$ cat src/rtl/tv_truth_table_sweeper_if.sv
// Stimulus/capture bundle between the truth-table sweeper and whoever drives it.
// The sweeper (slave) drives a/b/c into the function block and reports results.
interface tv_truth_table_sweeper_if;
  logic       start;
  logic [7:0] exp_table;
  logic       f_in;
  logic       a;
  logic       b;
  logic       c;
  logic       busy;
  logic       done;
  logic       pass;
  logic [7:0] truth_table;
  logic [3:0] mismatch_cnt;
  logic [2:0] first_fail;

  modport master (
    output start, exp_table, f_in,
    input  a, b, c, busy, done, pass, truth_table, mismatch_cnt, first_fail
  );

  modport slave (
    input  start, exp_table, f_in,
    output a, b, c, busy, done, pass, truth_table, mismatch_cnt, first_fail
  );
endinterface

$ cat src/rtl/tv_truth_table_sweeper.sv
// Sweeps {a,b,c} through 000..111, holds each vector SETTLE_CYCLES+1 cycles,
// captures the function output into an 8-bit table and compares it to a latched expectation.
module tv_truth_table_sweeper #(
  parameter int unsigned SETTLE_CYCLES = 2
) (
  input  logic                       clk,
  input  logic                       rst,
  tv_truth_table_sweeper_if.slave    bus
);

  typedef enum logic [1:0] {IDLE, HOLD, SAMPLE, FINISH} state_t;

  localparam logic [3:0] SETTLE_LOAD = 4'(SETTLE_CYCLES - 1);

  state_t     r_state;
  state_t     w_next;
  logic [2:0] r_idx;
  logic [3:0] r_cnt;
  logic [7:0] r_exp;
  logic [7:0] r_table;
  logic [3:0] r_mis;
  logic [2:0] r_first;
  logic       r_pass;
  logic       r_busy;
  logic       r_done;
  logic       w_miss;
  logic [3:0] w_mis_next;

  assign w_miss     = (bus.f_in != r_exp[r_idx]);
  assign w_mis_next = r_mis + {3'b000, w_miss};

  // NOTE: every variable written here gets a default first, so no latch is inferred.
  always_comb begin
    w_next = r_state;
    case (r_state)
      IDLE:    if (bus.start) w_next = HOLD;
      HOLD:    if (r_cnt == 4'd0) w_next = SAMPLE;
      SAMPLE:  w_next = (r_idx == 3'd7) ? FINISH : HOLD;
      FINISH:  w_next = IDLE;
      default: w_next = IDLE;
    endcase
  end

  // NOTE: sequential state uses non-blocking assignments so all registers update together.
  always_ff @(posedge clk) begin
    if (rst) r_state <= IDLE;
    else     r_state <= w_next;
  end

  always_ff @(posedge clk) begin
    if (rst) begin
      r_idx   <= '0;
      r_cnt   <= '0;
      r_exp   <= '0;
      r_table <= '0;
      r_mis   <= '0;
      r_first <= '0;
      r_pass  <= 1'b0;
      r_busy  <= 1'b0;
      r_done  <= 1'b0;
    end else begin
      // busy/done are decoded from the next state so they line up with the state itself
      r_busy <= (w_next != IDLE);
      r_done <= (w_next == FINISH);
      case (r_state)
        IDLE: begin
          if (bus.start) begin
            r_exp   <= bus.exp_table;
            r_idx   <= '0;
            r_table <= '0;
            r_mis   <= '0;
            r_first <= '0;
            r_pass  <= 1'b0;
            r_cnt   <= SETTLE_LOAD;
          end
        end
        HOLD: begin
          if (r_cnt != 4'd0) r_cnt <= r_cnt - 4'd1;
        end
        SAMPLE: begin
          r_table[r_idx] <= bus.f_in;
          r_mis          <= w_mis_next;
          if (w_miss && (r_mis == 4'd0)) r_first <= r_idx;
          if (r_idx == 3'd7) begin
            // verdict includes vector 7 so pass is already valid alongside done
            r_pass <= (w_mis_next == 4'd0);
          end else begin
            r_idx <= r_idx + 3'd1;
            r_cnt <= SETTLE_LOAD;
          end
        end
        FINISH: r_idx <= '0;
        default: r_idx <= '0;
      endcase
    end
  end

  assign bus.a            = r_idx[2];
  assign bus.b            = r_idx[1];
  assign bus.c            = r_idx[0];
  assign bus.busy         = r_busy;
  assign bus.done         = r_done;
  assign bus.pass         = r_pass;
  assign bus.truth_table  = r_table;
  assign bus.mismatch_cnt = r_mis;
  assign bus.first_fail   = r_first;

endmodule
$ cat src/flat_wrapper.sv
// flat-port wrapper written by rule: the top's interface ports become plain ports
module tv_truth_table_sweeper_flat 
#(
  parameter int unsigned SETTLE_CYCLES = 2
)
  (clk, rst, bus_start, bus_exp_table, bus_f_in, bus_a, bus_b, bus_c, bus_busy, bus_done, bus_pass, bus_truth_table, bus_mismatch_cnt, bus_first_fail);
  tv_truth_table_sweeper_if bus_i ();
  input  logic clk;
  input  logic rst;
  input wire logic [$bits(bus_i.start)-1:0] bus_start;
  input wire logic [$bits(bus_i.exp_table)-1:0] bus_exp_table;
  input wire logic [$bits(bus_i.f_in)-1:0] bus_f_in;
  output wire logic [$bits(bus_i.a)-1:0] bus_a;
  output wire logic [$bits(bus_i.b)-1:0] bus_b;
  output wire logic [$bits(bus_i.c)-1:0] bus_c;
  output wire logic [$bits(bus_i.busy)-1:0] bus_busy;
  output wire logic [$bits(bus_i.done)-1:0] bus_done;
  output wire logic [$bits(bus_i.pass)-1:0] bus_pass;
  output wire logic [$bits(bus_i.truth_table)-1:0] bus_truth_table;
  output wire logic [$bits(bus_i.mismatch_cnt)-1:0] bus_mismatch_cnt;
  output wire logic [$bits(bus_i.first_fail)-1:0] bus_first_fail;
  assign bus_i.start = bus_start;
  assign bus_i.exp_table = bus_exp_table;
  assign bus_i.f_in = bus_f_in;
  assign bus_a = bus_i.a;
  assign bus_b = bus_i.b;
  assign bus_c = bus_i.c;
  assign bus_busy = bus_i.busy;
  assign bus_done = bus_i.done;
  assign bus_pass = bus_i.pass;
  assign bus_truth_table = bus_i.truth_table;
  assign bus_mismatch_cnt = bus_i.mismatch_cnt;
  assign bus_first_fail = bus_i.first_fail;
  tv_truth_table_sweeper #(.SETTLE_CYCLES(SETTLE_CYCLES)) u_core (.clk(clk), .rst(rst), .bus(bus_i));
endmodule
$ cat config.mk
export PLATFORM = ihp-sg13g2
export DESIGN_NAME = tv_truth_table_sweeper_flat
export DESIGN_NICKNAME = d
export VERILOG_FILES = /design/src/rtl/tv_truth_table_sweeper_if.sv /design/src/rtl/tv_truth_table_sweeper.sv /design/src/flat_wrapper.sv
export SDC_FILE = /design/constraint.sdc
export NUM_CORES = 1
export LEC_CHECK = 0
export ABC_CLOCK_PERIOD_IN_PS = 2500
export BUFFER_PORTS_ARGS = -buffer_cell sg13g2_buf_2
export CAP_MARGIN = 30
export CORE_MARGIN = 20
export CORE_UTILIZATION = 60
export CTS_CLUSTER_SIZE = 5
export DETAILED_ROUTE_END_ITERATION = 8
export PLACE_DENSITY = 0.93
export RECOVER_POWER = 25
export SYNTH_ARGS = -nofsm -noshare
export SYNTH_HDL_FRONTEND = slang
export SYNTH_SLANG_ARGS = --single-unit
export TNS_END_PERCENT = 20
$ cat constraint.sdc
create_clock -name clk -period 2.5 [get_ports clk]
set_clock_uncertainty 0.15 [all_clocks]
set_input_delay 0.375 -clock clk [delete_from_list [all_inputs] [get_ports clk]]
set_output_delay 0.375 -clock clk [all_outputs]
set_load 0.02 [all_outputs]
==> results of run 1 <==
[worst min-delay path: cells and delay by family, from the launching register on]
| kind | cells | cell delay (ps) |
|---|---|---|
| DFF | 1 | 190 |
| buffers and inverters | 1 | 40 |
| and+or+nand+nor | 1 | 40 |
[stage by stage]
stage / instance area, µm² / utilization (%) / std cells / worst slack [ps] / power, mW
6_report: 4100 / 75.7 / 296 / 928 / 1.16
3_5_place_dp: 3960 / 73.2 / 282 / 920 / 0.896
3_3_place_gp: 3960 / 73.2 / 282 / 983 / 0.892
4_1_cts: 4120 / 76.2 / 296 / 942 / 1.16
5_1_grt: 4100 / 75.7 / 296 / 816 / 1.20
2_1_floorplan: 3690 / - / 247 / 1050 / 0.869
[kinds of logic after synthesis]
kind of cell / after synthesis / share of synthesized area [%]
AND/OR/NAND/NOR: 111 / 28.2
flip-flops: 35 / 49.8
AO/OA/AOI/OAI: 31 / 8.59
buffers and inverters: 22 / 5.17
multiplexers: 12 / 7.59
XOR/XNOR: 1 / 0.422
other: 1 / 0.211
[cell usage in the layout (no fill, tap or decap), drive strengths merged, types with 7 or more instances in the layout]
master  Yosys  layout
a21oi      22      22
and2        9       9
buf        12      56
dfrbpq     35      35
inv        10      15
mux2       10      10
nand2      30      30
nand2b      7       7
nand3      11      11
nor2       20      20
nor3       13      13
tiehi       1      35
[flip-flops by register name, summed over array words and instances, names as in the netlist]
register                 flops
u_core.bus.pass              1
u_core.bus.truth_table       8
u_core.r_exp                 8
u_core.bus.done              1
u_core.r_idx                 3
u_core.r_state               2
u_core.r_cnt                 4
u_core.bus.first_fail        3
u_core.bus.mismatch_cnt      4
u_core.bus.busy              1
[path summary, 6_finish.rpt]
kind	from	end	slack, ps	cells after the start
worst max-delay path	u_core.r_idx[2]	u_core.bus.first_fail[0]	930	5
worst min-delay path	u_core.r_cnt[3]	u_core.r_cnt[3]	140	2
worst max register to register	u_core.r_idx[2]	u_core.bus.first_fail[0]	930	5
worst min register to register	u_core.r_cnt[3]	u_core.r_cnt[3]	140	2
[cell type report]
class / instances / area, µm²
clock buffer: 9 / 131
sequential: 35 / 1710
tie: 35 / 254
multi-input combinational: 155 / 1540
timing repair buffer: 47 / 376
fill: 254 / 1310
clock inverter: 5 / 27.2
inverter: 10 / 54.4
[routing by layer]
layer   vias up  wire length, µm  global-route usage [%]
Metal1      890                -                       -
Metal2      713             3620                    19.7
Metal3       51             2460                    9.05
Metal5        -                0                       0
Metal4        0              214                  0.0704
[power groups by stage]
stage	Sequential (mW)	Clock, mW	Combinational, mW
4_1_cts	0.788	0.273	0.0994
2_1_floorplan	0.796	0	0.0726
5_1_grt	0.789	0.297	0.112
3_3_place_gp	0.797	0	0.0954
6_report	0.789	0.270	0.100
3_5_place_dp	0.797	0	0.0992
==> impl_metrics.toml, run 1 <==
[timing]
final-max-slew-violation-count = 0
fmax_mhz = 636
finalCritPeriodShare_pct = 62.9
tns_ps = 0
setup_viol = 0
grt_setup_unrepaired = "no"
tightest_slew_ps = 298
drv_fanout = 0
min_period_ps = 1570
hold_ws_ps = 145
hold_violations = 0
slew_headroom_pct = 88.1

[yosys]
syn_avg_cell_area_um2 = 16.2
synthFlopType = "dfrbpq_1"
ys_ff_latch = 35
mappedNetlistArea_mm2 = 0.00344
synthTopCellsByCount = "35 x dfrbpq_1, 30 x nand2_1, 22 x a21oi_1"
yosys.area.top_type_share_pct = 49.8
synth_top_cell_by_area = "dfrbpq_1"
yosys_warnings = 1
synth_area_leaders = "dfrbpq_1 50%, nand2_1 6.3%, a21oi_1 5.8%"
synth-seq-area-share_pct = 49.8
yosysUniqueCellTypes = 27
synth_most_common_cell = "dfrbpq_1"
netlist_instances = 213

[clocking]
cts_resized = 0
cts_buffers = 9
clk_latency_ps = 220
root_buffer = "buf_4"
cts.reportedPaths.clkPinSlew_ps = 40
cts.sinks = 35
clockBufferDepth = 2
htreeDepth = 3
cts_setup_buffers = 0
cts_hold_buf = 0
cts_tree = "done"

[hold_path]
hp-class = "flip-flop to flip-flop"

[power_and_ir_drop]
p_sw_mw = 0.202
vdd_ir_drop_max_mv = 3.48
clkPwrFrac_pct = 23.3
pwr-share-seq_pct = 68.0
power_density_mw_per_mm2 = 283
p_int_mw = 0.956
p_leak_nw = 99.2
p_sw_share_pct = 17.5
pwr-share-comb_pct = 8.7

[route]
routed_wl_um = 6300
drt_iter0_markers = 164
dr.pass1.iters = 4
drtAntennaViolNets = 0
drc_errors = 0
vias = 1654
routed_via_density = 5.59
wl_per_cell_um = 21.3

[worst_setup_path]
path_buf_inv = 0
path_class = "flip-flop to flip-flop"
crit_family = "multiplexers"
path_cells = "mux4_1 > mux2_2 > xnor2_1 > nor3_2 > mux2_1"
cp-end-kind = "flip-flop"
cpPeakStageDelay_ps = 270
cp_data_arrival_time_ps = 1530
worst_setup_path_start_kind = "flip-flop"
cp_max_fo = 6
critical_path_required_ps = 2450
cp_slowest_cell = "dfrbpq_1"

[placed_design]
dp_hpwl_um = 5060
portBuffers = 32
place_congestion = 0.507

[global_routing]
grt_overflow = 0
grt_max_degree = 9
grt_pass1_wl_um = 10400
antenna_found_initial = 0
first_global_vias = 1633
grt_usage_pct = 6.84

[floorplanning]
initial_core_util_pct = 63.6
die_height_um = 116
die_w_um = 116
coreArea_mm2 = 0.00541
num_io_pins = 33
die_area_mm2 = 0.0134
rows = 19
tapCellCount = 0

[cells_and_area]
nNetsFinal = 305
drive_above_1_share_pct = 10.8
area_delta_synth_final_pct = 19.1
n_antenna_cell = 0

[flow_run]
maxCapViolCount = 0

[run_status]
outcome = "finished clean"
No activity file was read; power rests on OpenSTA's default activity.
==> inputs of run 2 (changes only) <==
- ABC_CLOCK_PERIOD_IN_PS: 2500 -> 1300
- CORE_UTILIZATION: 60 -> 51
- PLACE_DENSITY: 0.93 -> 0.84
- clock period: 2.5 -> 1.3 ns (I/O delays scaled with it)
==> impl_metrics.toml, run 2 (synthesis gave the netlist of run 1 again) <==
[timing]
finalCritPeriodShare_pct = 103
slew_headroom_pct = 90.7
tightest_slew_ps = 234
tns_ps = -145
layout_setup_ws_ps = -41.5
hold_violations = 0
fmax_mhz = 745
min_period_ps = 1340
grt_setup_unrepaired = "yes"
setup_viol = 5
drv_fanout = 0
final-max-slew-violation-count = 0

[worst_setup_path]
reg2reg_depth = 5
cp_data_arrival_time_ps = 1300
path_buf_inv = 0
worst_setup_path_start_kind = "flip-flop"
cpPeakStageDelay_ps = 220
r2r_setup_slack_ps = -40
crit_family = "multiplexers"
path_class = "flip-flop to flip-flop"
cp-endpoint = "u_core.bus.first_fail[0]"
crit_path_start = "u_core.r_idx[2]"
critical_path_required_ps = 1260
cp_slowest_cell = "mux4_1"
cp_max_fo = 3
r2r-start = "u_core.r_idx[2]"
r2r-end = "u_core.bus.first_fail[0]"
path_depth = 5
cp-end-kind = "flip-flop"
path_cells = "mux4_1 > mux2_2 > xnor2_1 > nor3_2 > mux2_1"

[placed_design]
placed_cell_area_mm2 = 0.00412
place_congestion = 0.491
dp_hpwl_um = 5010
portBuffers = 32

[route]
drtAntennaViolNets = 0
drt_iter0_markers = 85
drc_errors = 0
wl_metal3_um = 2690
highest_layer = "Metal4"
drt-metal2-wl_um = 3400
routed_via_density = 5.28
wl_per_cell_um = 19.8
vias = 1716
wl_metal4_um = 344
dr.pass1.iters = 4
routed_wl_um = 6440

[cells_and_area]
area_delta_synth_final_pct = 29.7
drive_above_1_share_pct = 15.7
fin_area_mm2 = 0.00446
layout_common_cells = "39 x buf_1, 35 x tiehi, 33 x dfrbpq_1"
n_antenna_cell = 0
nNetsFinal = 332
mostFrequentLayoutCell = "buf_1"

[run_status]
violations = "setup timing"
outcome = "finished with violations"

[global_routing]
grt_overflow = 0
grt_max_degree = 9
grt_pass1_wl_um = 10600
grt_usage_pct = 6.53
first_global_vias = 1770
antenna_found_initial = 0

[clocking]
cts.sinks = 35
clk_latency_ps = 230
root_buffer = "buf_4"
htreeDepth = 3
cts_tree = "done"
cts_buffers = 9
clockBufferDepth = 2
cts.reportedPaths.clkPinSlew_ps = 40

[floorplanning]
die_w_um = 122
tapCellCount = 0
coreArea_mm2 = 0.00648
num_io_pins = 33
rows = 21
die_height_um = 122
initial_core_util_pct = 53.1
die_area_mm2 = 0.0149

[hold_path]
hp-class = "input port to flip-flop"
whs_path_depth = 3

[power_and_ir_drop]
p_leak_nw = 145
power_density_mw_per_mm2 = 513
vdd_ir_drop_max_mv = 4.69

[flow_run]
maxCapViolCount = 0
run 2: changes by cell type in the layout (fill, tap and decap cells not counted), sizes merged:
cell / previous run / this run
dlygate4sd3: 0 / 8
buf: 56 / 77
run 2: final cells by class:
type                       count  area [µm²]
fill                         329        2010
sequential                    35        1720
multi-input combinational    155        1580
timing repair buffer          74         682
tie                           35         254
clock buffer                  11         145
inverter                      10        54.4
clock inverter                 5        27.2
run 2: how the worst min path moves through the flow:
stage                               start                          to  slack, ps
after floorplan           u_core.r_cnt[3]             u_core.r_cnt[3]        110
after global placement    u_core.r_cnt[3]             u_core.r_cnt[3]        130
after detailed placement  u_core.r_cnt[3]             u_core.r_cnt[3]        140
after CTS                             rst  u_core.bus.mismatch_cnt[2]         80
after global routing                  rst  u_core.bus.mismatch_cnt[2]         90
final                           bus_start             u_core.bus.busy         90
run 2: layer usage:
| metal | track usage (%) | up-vias |
|---|---|---|
| Metal5 | 0 | - |
| Metal2 | 17.7 | 713 |
| Metal1 | - | 946 |
| Metal3 | 9.43 | 57 |
| Metal4 | 0 | 0 |
run 2: timing repair:
action | 4_1_cts | 5_1_grt
pin swaps | 1 | 1
cloned | 0 | 0
endpoints found under the hold margin | 8 | 0
hold buffers | 8 | 0
endpoints found under the setup margin | 7 | 21
resized for setup | 2 | 6
setup buffers | 0 | 2
run 2: worst register-to-register path, stage delays in order (launching register included):
cell and delay [ps]:
dfrbpq_2 200, mux4_1 220, mux2_2 150, xnor2_1 150, nor3_2 160, mux2_1 190
run 2: report_power, final:
group	internal (mW)	switching, mW
sequential	1.50	0.0162
combinational	0.106	0.128
clock	0.282	0.259
total	1.89	0.403
run 2: through the flow:
step / setup slack [ps] / hold slack, ps / instances / power [mW] / util (%)
after global placement: 3.85 / 130 / 299 / 1.74 / 63.5
after floorplan: -67.5 / 113 / 247 / 1.67 / -
after CTS: -39.6 / 76.7 / 323 / 2.31 / 68.5
final: -41.5 / 86.7 / 325 / 2.29 / 68.9
after global routing: -91.3 / 87.4 / 325 / 2.39 / 68.9
after detailed placement: -31.1 / 135 / 299 / 1.75 / 63.5
==> inputs of run 3 (changes only) <==
- CELL_PAD_IN_SITES_DETAIL_PLACEMENT: not set -> 1
- CELL_PAD_IN_SITES_GLOBAL_PLACEMENT: not set -> 1
- CORE_UTILIZATION: 51 -> 40
- PLACE_DENSITY: 0.84 -> 0.83
==> impl_metrics.toml, run 3 (synthesis gave the netlist of run 1 again) <==
[run_status]
outcome = "finished with violations"
violations = "setup timing"

[worst_setup_path]
crit_family = "multiplexers"
cp-end-kind = "flip-flop"
critical_path_required_ps = 1250
crit_top_cell = "mux2_2"
cp_slowest_cell = "mux4_1"
cpPeakStageDelay_ps = 230
path_buf_inv = 1
cp_data_arrival_time_ps = 1310
path_cells = "mux4_1 > mux2_2 > buf_2 > mux2_2 > or4_1 > o21ai_1"
crit_path_start = "u_core.r_idx[2]"
path_class = "flip-flop to flip-flop"
r2r-start = "u_core.r_idx[2]"
cp_max_fo = 4
worst_setup_path_start_kind = "flip-flop"

[clocking]
htreeDepth = 3
root_buffer = "buf_4"
cts_tree = "done"
cts.reportedPaths.clkPinSlew_ps = 40
clk_latency_ps = 220
cts_buffers = 9
clockBufferDepth = 2
cts.sinks = 35

[power_and_ir_drop]
p_int_mw = 1.87
clkPwrFrac_pct = 23.2
vdd_ir_drop_max_mv = 4.62
pwr-share-seq_pct = 66.3
power_density_mw_per_mm2 = 517
p_sw_share_pct = 18.0
p_leak_nw = 212
pwr-share-comb_pct = 10.6
p_sw_mw = 0.412

[cells_and_area]
fin_cells = 323
layout_common_cells = "41 x buf_1, 35 x tiehi, 33 x dfrbpq_1"
mostFrequentLayoutCell = "buf_1"
post-route-util_pct = 55.1
nNetsFinal = 332
n_antenna_cell = 0
area_delta_synth_final_pct = 28.3
drive_above_1_share_pct = 14.6

[route]
drtAntennaViolNets = 0
routed_wl_um = 7260
wl_metal3_um = 3070
wl_per_cell_um = 22.5
drt-metal2-wl_um = 4090
drc_errors = 0
wl_metal4_um = 91
routed_via_density = 5.36
drt_iter0_markers = 55
dr.pass1.iters = 4
vias = 1732

[timing]
layout_setup_ws_ps = -65.3
slew_headroom_pct = 91.4
setup_viol = 7
drv_fanout = 0
grt_setup_unrepaired = "yes"
tightest_slew_ps = 215
fmax_mhz = 732
min_period_ps = 1370
hold_violations = 0
tns_ps = -246
final-max-slew-violation-count = 0
finalCritPeriodShare_pct = 105

[global_routing]
antenna_found_initial = 0
grt_overflow = 0
grt_pass1_wl_um = 11400
use_metal4_pct = 0
grt_use_metal3_pct = 8.85
grt_max_degree = 9
use_metal2_pct = 15.3
first_global_vias = 1830
top_usage_layer = "Metal2"
grt_usage_pct = 5.84

[floorplanning]
die_area_mm2 = 0.0176
die_w_um = 133
num_io_pins = 33
initial_core_util_pct = 43.0
die_height_um = 133
rows = 23
tapCellCount = 0
coreArea_mm2 = 0.00801

[placed_design]
dp.cells = 301
dp_hpwl_um = 5670
portBuffers = 32
place_ws_ps = -45.6
place_congestion = 0.501

[flow_run]
maxCapViolCount = 0

[hold_path]
hp-class = "input port to flip-flop"
min_from = "bus_exp_table[4]"
run 3: cell types whose count changed in the layout (fill, tap and decap cells not counted), sizes merged:
cell         previous run  this run
buf                    77        76
dlygate4sd3             8         7
run 3: layout make-up:
class                           count  area (µm²)
Timing Repair Buffer               74         668
Clock inverter                      5        27.2
Multi-Input combinational cell    155        1560
Fill cell                         560        3600
Tie cell                           35         254
Inverter                           10        54.4
Clock buffer                        9         131
Sequential cell                    35        1720
run 3: metrics by stage:
stage / area, µm² / hold WS (ps) / power (mW)
after floorplan: 3690 / 113 / 1.67
after global placement: 4130 / 133 / 1.75
after detailed placement: 4130 / 139 / 1.75
after CTS: 4410 / 5.53 / 2.30
after global routing: 4420 / 1.64 / 2.37
final: 4420 / 9.29 / 2.28
run 3: power by group through the flow:
stage	logic, mW	clock network [mW]	registers, mW
floorplan	0.140	0	1.53
global route	0.268	0.591	1.51
global placement	0.215	0	1.53
detailed placement	0.222	0	1.53
finish	0.242	0.529	1.51
CTS	0.236	0.551	1.51
run 3: final timing paths:
check                                                  end  slack, ps  cells past startpoint
worst max register to register  u_core.bus.mismatch_cnt[2]        -70                      6
worst min register to register             u_core.r_cnt[3]        140                      2
worst max-delay path            u_core.bus.mismatch_cnt[2]        -70                      6
worst min-delay path                       u_core.r_exp[4]          9                      3
run 3: routing by layer:
metal	part of all wire (%)	up-vias
Metal3	42	14
Metal1	-	949
Metal2	56	769
Metal5	0	-
Metal4	1.3	0
run 3: worst min-delay path: stages:
cell and delay (ps):
buf_2 60, nand2_1 30, a21oi_1 60
run 3: repair_timing:
action	in CTS	in global routing
setup endpoints to repair	8	17
hold buffers	7	0
pin swaps	1	1
endpoints found under the hold margin	7	0
gates resized for setup	1	6
setup buffers	0	1
